File: src/rtl/ipv4_rcv.sv
// ipv4_rcv
// Receive-side IPv4 stage. Parses and validates the IPv4 header of the
// Ethernet payload byte stream. Qualifying UDP datagrams are forwarded
// to udp_rcv as the UDP segment (header plus data) with Ethernet padding
// trimmed. Everything else is discarded and counted.
//
// Ports
//   clk, reset            clock, synchronous active-high reset
//   ip_axis_*_in/out      input byte stream (tdata/tvalid/tlast, tready out)
//   udp_axis_*_out/in     output UDP segment stream (tready in)
//   src_ip_out            source IP of the current/last accepted datagram
//   udp_len_out           total_length - IHL*4 of the current/last accepted datagram
//   hdr_valid_out         1-cycle pulse, header accepted
//   drop_out              1-cycle pulse, datagram rejected
//   trunc_out             1-cycle pulse, input ended before udp_len bytes forwarded
//   drop_cnt_out          saturating rejected-datagram count
//
// Handshake: on both streams a byte moves only in a cycle where tvalid and
// tready are both high; tvalid never waits on tready, and data/tlast stay
// stable while tvalid is high and tready is low.
module ipv4_rcv #(
  parameter logic [31:0] LOCAL_IP   = 32'hC0A8010A,
  parameter bit          CHECK_CSUM = 1'b1
) (
  input  logic        clk,
  input  logic        reset,
  input  logic [7:0]  ip_axis_tdata_in,
  input  logic        ip_axis_tvalid_in,
  input  logic        ip_axis_tlast_in,
  output logic        ip_axis_tready_out,
  output logic [7:0]  udp_axis_tdata_out,
  output logic        udp_axis_tvalid_out,
  output logic        udp_axis_tlast_out,
  input  logic        udp_axis_tready_in,
  output logic [31:0] src_ip_out,
  output logic [15:0] udp_len_out,
  output logic        hdr_valid_out,
  output logic        drop_out,
  output logic        trunc_out,
  output logic [15:0] drop_cnt_out
);

  typedef enum logic [1:0] {
    S_HDR     = 2'd0,
    S_PAYLOAD = 2'd1,
    S_TRIM    = 2'd2,
    S_DROP    = 2'd3
  } state_t;

  // FSM state register; readable hierarchically for debug.
  state_t      r_state;

  logic [5:0]  r_hcnt;
  logic [3:0]  r_ver;
  logic [3:0]  r_ihl;
  logic [15:0] r_tot_len;
  logic [15:0] r_frag;
  logic [7:0]  r_proto;
  logic [31:0] r_src;
  logic [31:0] r_dst;
  logic [7:0]  r_csum_hi;
  logic [15:0] r_csum;
  logic [15:0] r_remain;

  logic [31:0] r_src_ip_out;
  logic [15:0] r_udp_len;
  logic        r_hdr_valid;
  logic        r_drop;
  logic        r_trunc;
  logic [15:0] r_drop_cnt;

  logic        w_in_beat;
  logic [5:0]  w_hlen;
  logic [15:0] w_hlen16;
  logic        w_hdr_last;
  logic [16:0] w_sum17;
  logic [15:0] w_csum_next;
  logic [31:0] w_dst;
  logic        w_accept;
  logic [15:0] w_drop_cnt_inc;

  // Output stream is a combinational pass-through while in PAYLOAD.
  assign udp_axis_tdata_out  = ip_axis_tdata_in;
  assign udp_axis_tvalid_out = (r_state == S_PAYLOAD) && ip_axis_tvalid_in;
  assign udp_axis_tlast_out  = (r_state == S_PAYLOAD) &&
                               ((r_remain == 16'd1) || ip_axis_tlast_in);
  assign ip_axis_tready_out  = (r_state == S_PAYLOAD) ? udp_axis_tready_in : 1'b1;

  assign w_in_beat = ip_axis_tvalid_in && ip_axis_tready_out;

  // A header with IHL<5 is still walked as 20 bytes so that all fixed
  // fields are seen; the accept test rejects it anyway.
  assign w_hlen   = (r_ihl < 4'd5) ? 6'd20 : {r_ihl, 2'b00};
  assign w_hlen16 = {10'd0, w_hlen};

  // hcnt==0 is byte 0, where r_ihl is not yet loaded; it is never last.
  assign w_hdr_last = (r_state == S_HDR) && (r_hcnt != 6'd0) &&
                      (r_hcnt == w_hlen - 6'd1);

  // One's-complement add of the word completed by the current (odd) byte.
  assign w_sum17     = {1'b0, r_csum} + {1'b0, r_csum_hi, ip_axis_tdata_in};
  assign w_csum_next = w_sum17[15:0] + {15'd0, w_sum17[16]};

  // With IHL=5 the last dst byte is the deciding beat itself.
  assign w_dst = (r_hcnt == 6'd19) ? {r_dst[23:0], ip_axis_tdata_in} : r_dst;

  assign w_accept = (r_ver == 4'd4) && (r_ihl >= 4'd5) &&
                    (r_proto == 8'd17) &&
                    (r_frag[13:0] == 14'd0) &&
                    ((w_dst == LOCAL_IP) || (w_dst == 32'hFFFFFFFF)) &&
                    (r_tot_len >= w_hlen16 + 16'd8) &&
                    ((w_csum_next == 16'hFFFF) || !CHECK_CSUM);

  assign w_drop_cnt_inc = (r_drop_cnt == 16'hFFFF) ? r_drop_cnt : r_drop_cnt + 16'd1;

  always_ff @(posedge clk) begin
    if (reset) begin
      r_state      <= S_HDR;
      r_hcnt       <= '0;
      r_ver        <= '0;
      r_ihl        <= '0;
      r_tot_len    <= '0;
      r_frag       <= '0;
      r_proto      <= '0;
      r_src        <= '0;
      r_dst        <= '0;
      r_csum_hi    <= '0;
      r_csum       <= '0;
      r_remain     <= '0;
      r_src_ip_out <= '0;
      r_udp_len    <= '0;
      r_hdr_valid  <= 1'b0;
      r_drop       <= 1'b0;
      r_trunc      <= 1'b0;
      r_drop_cnt   <= '0;
    end else begin
      r_hdr_valid <= 1'b0;
      r_drop      <= 1'b0;
      r_trunc     <= 1'b0;

      case (r_state)
        S_HDR: begin
          if (w_in_beat) begin
            case (r_hcnt)
              6'd0:  begin
                r_ver <= ip_axis_tdata_in[7:4];
                r_ihl <= ip_axis_tdata_in[3:0];
              end
              6'd2:  r_tot_len[15:8] <= ip_axis_tdata_in;
              6'd3:  r_tot_len[7:0]  <= ip_axis_tdata_in;
              6'd6:  r_frag[15:8]    <= ip_axis_tdata_in;
              6'd7:  r_frag[7:0]     <= ip_axis_tdata_in;
              6'd9:  r_proto         <= ip_axis_tdata_in;
              6'd12, 6'd13, 6'd14, 6'd15:
                r_src <= {r_src[23:0], ip_axis_tdata_in};
              6'd16, 6'd17, 6'd18, 6'd19:
                r_dst <= {r_dst[23:0], ip_axis_tdata_in};
              default: ;
            endcase

            if (!r_hcnt[0]) r_csum_hi <= ip_axis_tdata_in;
            else            r_csum    <= w_csum_next;

            if (w_hdr_last) begin
              r_hcnt <= '0;
              r_csum <= '0;
              if (w_accept && !ip_axis_tlast_in) begin
                r_remain     <= r_tot_len - w_hlen16;
                r_udp_len    <= r_tot_len - w_hlen16;
                r_src_ip_out <= r_src;
                r_hdr_valid  <= 1'b1;
                r_state      <= S_PAYLOAD;
              end else if (w_accept) begin
                // Header good but no payload follows.
                r_trunc <= 1'b1;
              end else begin
                r_drop     <= 1'b1;
                r_drop_cnt <= w_drop_cnt_inc;
                r_state    <= ip_axis_tlast_in ? S_HDR : S_DROP;
              end
            end else if (ip_axis_tlast_in) begin
              // Frame ended inside the header.
              r_hcnt     <= '0;
              r_csum     <= '0;
              r_drop     <= 1'b1;
              r_drop_cnt <= w_drop_cnt_inc;
            end else begin
              r_hcnt <= r_hcnt + 6'd1;
            end
          end
        end

        S_PAYLOAD: begin
          if (w_in_beat) begin
            r_remain <= r_remain - 16'd1;
            if (r_remain == 16'd1) begin
              r_state <= ip_axis_tlast_in ? S_HDR : S_TRIM;
            end else if (ip_axis_tlast_in) begin
              r_trunc <= 1'b1;
              r_state <= S_HDR;
            end
          end
        end

        S_TRIM, S_DROP: begin
          if (w_in_beat && ip_axis_tlast_in) r_state <= S_HDR;
        end

        default: r_state <= S_HDR;
      endcase
    end
  end

  assign src_ip_out    = r_src_ip_out;
  assign udp_len_out   = r_udp_len;
  assign hdr_valid_out = r_hdr_valid;
  assign drop_out      = r_drop;
  assign trunc_out     = r_trunc;
  assign drop_cnt_out  = r_drop_cnt;

endmodule

File: config.mk
export PLATFORM = ihp-sg13g2
export DESIGN_NAME = ipv4_rcv
export DESIGN_NICKNAME = d
export VERILOG_FILES = /design/src/rtl/ipv4_rcv.sv
export SDC_FILE = /design/constraint.sdc
export NUM_CORES = 1
export LEC_CHECK = 0
export BUFFER_PORTS_ARGS = -buffer_cell sg13g2_buf_1
export CAP_MARGIN = 10
export CORE_ASPECT_RATIO = 0.8
export CORE_UTILIZATION = 60
export CTS_CLUSTER_DIAMETER = 80
export DETAILED_ROUTE_END_ITERATION = 12
export GPL_ROUTABILITY_DRIVEN = 0
export PLACE_DENSITY = 0.9
export SLEW_MARGIN = 20
export SYNTH_ARGS = -nofsm -noshare
export SYNTH_HDL_FRONTEND = slang
export SYNTH_SLANG_ARGS = --single-unit
export TNS_END_PERCENT = 50
File: constraint.sdc
create_clock -name clk -period 3.6 [get_ports clk]
set_clock_uncertainty 0.05 [all_clocks]
set_input_delay 0.72 -clock clk [delete_from_list [all_inputs] [get_ports clk]]
set_output_delay 0.72 -clock clk [all_outputs]
set_load 0.02 [all_outputs]
==> results.sh, run 1 <==
export IMPL_run_status="completed"
export IMPL_synth_main_ff_cell="dfrbpq_1"
export IMPL_post_cts_repair_setup_buffers=0
export IMPL_start_util=0.618
export IMPL_grt_usage=0.110
export IMPL_cp_arrival_ns=3.26
export IMPL_synth_avg_cell_area_sq_um=15.0
export IMPL_hpwl_um=33700
export IMPL_p_per_area_nw_per_um2=222
export IMPL_post_drt_wl_per_cell_um=24.1
export IMPL_ys_warn_count=1
export IMPL_pwr_share_clk=0.383
export IMPL_sw_frac_of_total=0.157
export IMPL_die_x_um=254
export IMPL_grt_pass1_vias=11183
export IMPL_place_inst=1827
export IMPL_synth_compound_area_share=0.144
export IMPL_syn_inst=1530
export IMPL_drv_fanout=0
export IMPL_max_freq_ghz=0.317
export IMPL_die_h_um=210
export IMPL_firstDrtPassIters=5
export IMPL_drive_gt1_frac=0.0267
export IMPL_setup_tns_ns=0
export IMPL_power_switching_uw=920
export IMPL_worstReg2RegStart="r_hcnt[2]"
export IMPL_p_comb_frac=0.035
export IMPL_rsz0062_at_grt="false"
export IMPL_finalCritPeriodShare=0.876
export IMPL_overflow=0
export IMPL_finalHoldViolCount=0
export IMPL_p_int_mw=4.96
export IMPL_routed_via_density=6.11
export IMPL_syn_cell_area_sq_um=23000
export IMPL_htreeDepth=3
export IMPL_setup_viol=0
export IMPL_fin_nets=1880
export IMPL_cts_tree="built"
export IMPL_synth_xor_area_frac=0.0354
export IMPL_antenna_found_initial=0
export IMPL_ir_drop_uv=3000
export IMPL_area_growth_synth_to_final_pct=15.3
export IMPL_finalCriticalPeriod_ns=3.15
export IMPL_cts_repair_resized=0
export IMPL_crit_chain="buf_1, buf_1, nor2_1, nor3_1, o21ai_1, a21oi_1, xor2_1, nor4_1, nand4_1, nor4_2, and2_2, buf_1, buf_1, nand2_1, a21oi_1"
export IMPL_cp_start_kind="input port"
export IMPL_critPathSlowestCell="nand4_1"
export IMPL_cellLeakagePower_nw=805
export IMPL_end_kind="register"
export IMPL_clk_latency_ns=0.29
export IMPL_finalWirelength_um=45100
export IMPL_reg2regPathDepth=13
export IMPL_cts_clk_slew_worst_paths_ns=0.03
export IMPL_drt_iter0_drc=897
export IMPL_ys_seq_elements=225
export IMPL_max_stage_delay_ns=0.27
export IMPL_wl_metal4_um=2730
export IMPL_crit_top_cell="buf_1"
export IMPL_worst_slack_ns=0.445
export IMPL_nWellTaps=0
export IMPL_hold_path_class="register to register"
export IMPL_die_area_sq_um=53300
export IMPL_path_class="input port to register"
export IMPL_yosys_area_share_simple=0.257
export IMPL_holdBufCountCts=0
export IMPL_synth_comb_area_leader="simple AND/OR/NAND/NOR gates"
export IMPL_cts_buffers_inserted=38
export IMPL_drv_cap=0
export IMPL_io_pins=91
export IMPL_worstPathRequired_ns=3.71
export IMPL_final_cells=1870
export IMPL_drtAntennaViolNets=0
export IMPL_seqPwrFrac=0.582
export IMPL_num_rows=45
export IMPL_numPortBuffers=90
export IMPL_relSlewSlack=0.691
export IMPL_top_layer_used="Metal5"
export IMPL_clock_sinks=225
export IMPL_dp_slack_ns=0.186
export IMPL_grt_max_degree=9
export IMPL_root_buffer="buf_8"
export IMPL_metal3_length_um=19300
export IMPL_hold_start="r_csum[3]"
export IMPL_coreArea_sq_um=37100
export IMPL_grt_first_pass_wirelength_um=72300
export IMPL_worstMarginPinSlew_ns=0.774
export IMPL_path_max_fanout=8
export IMPL_seq_area_frac_synth=0.480
export IMPL_worstHoldPathCells=2
export IMPL_crit_start="ip_axis_tdata_in[1]"
export IMPL_vias=11435
export IMPL_drv_slew=0
export IMPL_num_antenna_cells=0
export IMPL_metal2Wirelength_um=23100
export IMPL_clockBufferDepth=3
export IMPL_ys_types=35
export IMPL_r2r_setup_slack_ns=0.78
export IMPL_drc=0
export IMPL_synthMuxAreaShare=0.0126
-- layout make-up --
type	count	area, sq um
tie	225	1630
inverter	51	278
timing repair buffer	209	1540
clock inverter	1	10.9
fill	1695	10700
multi-input combinational	1117	10300
clock buffer	42	1690
sequential	225	11000
-- path summary, 6_finish.rpt --
kind / to
setup / recovery: src_ip_out[7]
hold / removal: r_csum[3]
setup reg to reg: src_ip_out[7]
hold reg to reg: r_csum[3]
-- worst max-delay path: cells and delay by family --
family | cells | cell delay [ns]
simple gates | 7 | 1.30
buf+inv | 4 | 0.62
compound gates | 3 | 0.46
xor+xnor | 1 | 0.16
-- metrics by stage --
stage | instance area, sq um | hold WS (ns) | total power [mW] | utilization
2_1_floorplan | 24600 | 0.223 | 3.60 | -
3_3_place_gp | 24800 | 0.225 | 3.64 | 0.667
3_5_place_dp | 24800 | 0.228 | 3.65 | 0.667
4_1_cts | 26500 | 0.235 | 5.87 | 0.713
5_1_grt | 26500 | 0.246 | 6.00 | 0.713
6_report | 26500 | 0.237 | 5.88 | 0.713
-- per-layer routing --
layer | up-vias | global-route usage
Metal4 | 8 | 0.00406
Metal2 | 5201 | 0.282
Metal1 | 5744 | -
Metal5 | - | 0
Metal3 | 482 | 0.168
-- state kept, by name (all words and copies together) (netlist names), 14 cells and up --
signal        cells
r_csum           16
r_frag           14
r_dst            32
drop_cnt_out     16
r_remain         16
src_ip_out       32
r_tot_len        16
r_src            32
udp_len_out      16
-- logic make-up (layout without fill, tap and decap cells) --
logic type | Yosys count | after routing
compound gates | 348 | 348
xor+xnor | 56 | 56
buf+inv | 187 | 303
flops | 225 | 225
mux | 16 | 16
other cells | 1 | 225
simple gates | 697 | 697
-- cell usage after synthesis (3+ instances only) --
cell | n | share of area
a21o_1 | 11 | 0.0061
a21oi_1 | 227 | 0.090
a221oi_1 | 16 | 0.010
a22oi_1 | 11 | 0.0052
and2_1 | 28 | 0.011
and3_1 | 13 | 0.0072
and4_1 | 9 | 0.0057
buf_1 | 112 | 0.035
buf_16 | 3 | 0.0059
buf_2 | 6 | 0.0024
buf_8 | 13 | 0.013
dfrbpq_1 | 225 | 0.48
inv_1 | 51 | 0.012
mux2_1 | 16 | 0.013
nand2_1 | 329 | 0.10
nand2b_1 | 82 | 0.032
nand3_1 | 23 | 0.0091
nand3b_1 | 11 | 0.0061
nand4_1 | 19 | 0.0090
nor2_1 | 75 | 0.024
nor2b_1 | 13 | 0.0051
nor3_1 | 31 | 0.012
nor4_1 | 29 | 0.014
o21ai_1 | 83 | 0.033
or2_1 | 14 | 0.0055
or3_1 | 15 | 0.0083
xnor2_1 | 39 | 0.025
xor2_1 | 17 | 0.011
-- cells in the final DEF, fill, tap and decap left out, types with 28 or more instances in the layout --
cell type	Yosys	final
a21oi_1	227	227
and2_1	28	28
buf_1	112	206
buf_16	3	32
dfrbpq_1	225	225
inv_1	51	51
nand2_1	329	329
nand2b_1	82	82
nor2_1	75	75
nor3_1	31	31
nor4_1	29	29
o21ai_1	83	83
tiehi	1	225
xnor2_1	39	39
-- power groups by stage --
| stage | Sequential [mW] | Combinational [mW] | Clock (mW) |
|---|---|---|---|
| 4_1_cts | 3.42 | 0.200 | 2.25 |
| 3_3_place_gp | 3.45 | 0.192 | 0 |
| 3_5_place_dp | 3.45 | 0.197 | 0 |
| 2_1_floorplan | 3.44 | 0.155 | 0 |
| 5_1_grt | 3.42 | 0.233 | 2.34 |
| 6_report | 3.42 | 0.209 | 2.25 |
(Power assumes the default switching activity.)
==> inputs of run 2 (changes only) <==
--- a/config.mk
+++ b/config.mk
@@ -12,7 +12,7 @@
 export CTS_CLUSTER_DIAMETER = 80
 export DETAILED_ROUTE_END_ITERATION = 12
 export GPL_ROUTABILITY_DRIVEN = 0
-export PLACE_DENSITY = 0.9
+export PLACE_DENSITY_LB_ADDON = 0.05
 export SLEW_MARGIN = 20
 export SYNTH_ARGS = -nofsm -noshare
 export SYNTH_HDL_FRONTEND = slang
==> run 2 against run 1 <==
Final area hardly changed. Wire length down 4.6%. Flip-flop and latch count is the same. Via count fell by 5.2%. First-iteration DRC count is 29% lower. Maximum frequency increased by 0.98%.
==> results.sh, run 2 (synthesis results as in run 1) <==
export IMPL_run_status="completed"
export IMPL_finalWirelength_um=43100
export IMPL_fin_nets=1879
export IMPL_critPathSlowestCell="or4_1"
export IMPL_finalCriticalPeriod_ns=3.12
export IMPL_worstMarginPinSlew_ns=0.744
export IMPL_max_freq_ghz=0.320
export IMPL_cts_buffers_inserted=38
export IMPL_finalHoldViolCount=0
export IMPL_hold_path_class="register to register"
export IMPL_clockBufferDepth=3
export IMPL_drt_iter0_drc=634
export IMPL_grt_usage=0.106
export IMPL_worstPathRequired_ns=3.70
export IMPL_die_area_sq_um=53300
export IMPL_hpwl_um=33300
export IMPL_relSlewSlack=0.703
export IMPL_die_x_um=254
export IMPL_grt_first_pass_wirelength_um=69300
export IMPL_clk_latency_ns=0.30
export IMPL_overflow=0
export IMPL_end_kind="register"
export IMPL_post_cts_repair_setup_buffers=0
export IMPL_io_pins=91
export IMPL_area_growth_synth_to_final_pct=15.4
export IMPL_place_inst=1826
export IMPL_whs_ns=0.247
export IMPL_drv_slew=0
export IMPL_metal3_length_um=19900
export IMPL_cp_arrival_ns=3.23
export IMPL_setup_tns_ns=0
export IMPL_vias=10846
export IMPL_antenna_found_initial=0
export IMPL_drive_gt1_frac=0.0284
export IMPL_fillCellCount=1818
export IMPL_grt_pass1_vias=10986
export IMPL_path_class="input port to register"
export IMPL_num_rows=45
export IMPL_wl_metal4_um=835
export IMPL_setup_viol=0
export IMPL_numPortBuffers=90
export IMPL_die_h_um=210
export IMPL_root_buffer="buf_8"
export IMPL_holdBufCountCts=0
export IMPL_clock_sinks=225
export IMPL_crit_chain="buf_1, buf_1, nand4_1, nor4_1, mux2_1, a22oi_1, or4_1, nor4_1, nand4_1, nor4_2, and2_2, buf_1, buf_1, nand2_1, a21oi_1"
export IMPL_coreArea_sq_um=37100
export IMPL_finalCritPeriodShare=0.868
export IMPL_cts_repair_resized=0
export IMPL_drv_fanout=0
export IMPL_final_cells=1869
export IMPL_crit_top_cell="buf_1"
export IMPL_nWellTaps=0
export IMPL_metal2Wirelength_um=22400
export IMPL_path_max_fanout=8
export IMPL_drtAntennaViolNets=0
export IMPL_grt_max_degree=9
export IMPL_cts_clk_slew_worst_paths_ns=0.03
export IMPL_post_drt_wl_per_cell_um=23.1
export IMPL_drv_cap=0
export IMPL_rsz0062_at_grt="false"
export IMPL_firstDrtPassIters=5
export IMPL_htreeDepth=3
export IMPL_cp_start_kind="input port"
export IMPL_final_cell_mix="329 x nand2_1, 227 x a21oi_1, 225 x dfrbpq_1, 225 x tiehi, 201 x buf_1"
export IMPL_num_antenna_cells=0
export IMPL_p_per_area_nw_per_um2=223
export IMPL_ir_drop_uv=6840
export IMPL_cts_tree="built"
export IMPL_layout_commonest_cell="nand2_1"
export IMPL_cellLeakagePower_nw=784
export IMPL_drc=0
export IMPL_max_stage_delay_ns=0.24
export IMPL_routed_via_density=5.80
export IMPL_start_util=0.618
run 2: worst paths after layout:
path / from / endpoint / slack (ns) / depth (start not counted)
setup / recovery: ip_axis_tdata_in[4] / udp_len_out[13] / 0.48 / 15
hold reg to reg: r_proto[3] / r_proto[3] / 0.25 / 2
hold / removal: r_proto[3] / r_proto[3] / 0.25 / 2
setup reg to reg: r_hcnt[5] / udp_len_out[13] / 0.78 / 13
run 2: where the power goes:
part           internal (mW)  switching (mW)  total [mW]
sequential              3.41          0.0138        3.42
combinational         0.0553           0.150       0.205
clock                   1.51           0.753        2.27
run 2: stage by stage:
stage	cell area [sq um]	util	power [mW]	setup WS, ns
floorplan	24600	-	3.60	0.584
global placement	24800	0.667	3.64	0.264
detailed placement	24800	0.667	3.65	0.145
CTS	26500	0.713	5.90	0.454
global route	26500	0.713	6.02	0.222
finish	26500	0.713	5.89	0.476
run 2: area by class of cell:
type                            count  area [sq um]  share of cell area
Sequential cell                   225         11000               0.416
Multi-Input combinational cell   1117         10300               0.389
Clock buffer                       42          1710              0.0645
Tie cell                          225          1630              0.0617
Timing Repair Buffer              208          1530              0.0577
Inverter                           51           278              0.0105
Clock inverter                      1          5.44            0.000206
run 2: critical path: cells and delay by family:
kind                   cells  cell delay [ns]
AOI/OAI and AO/OA          2             0.19
buffers and inverters      4             0.70
muxes                      1             0.13
and+or+nand+nor            8             1.49
run 2: routing by layer:
| metal | share of wire | track usage | up-vias |
|---|---|---|---|
| Metal5 | 0 | 0 | - |
| Metal4 | 0.019 | 0 | 0 |
| Metal2 | 0.52 | 0.257 | 4923 |
| Metal3 | 0.46 | 0.176 | 174 |
| Metal1 | - | - | 5749 |
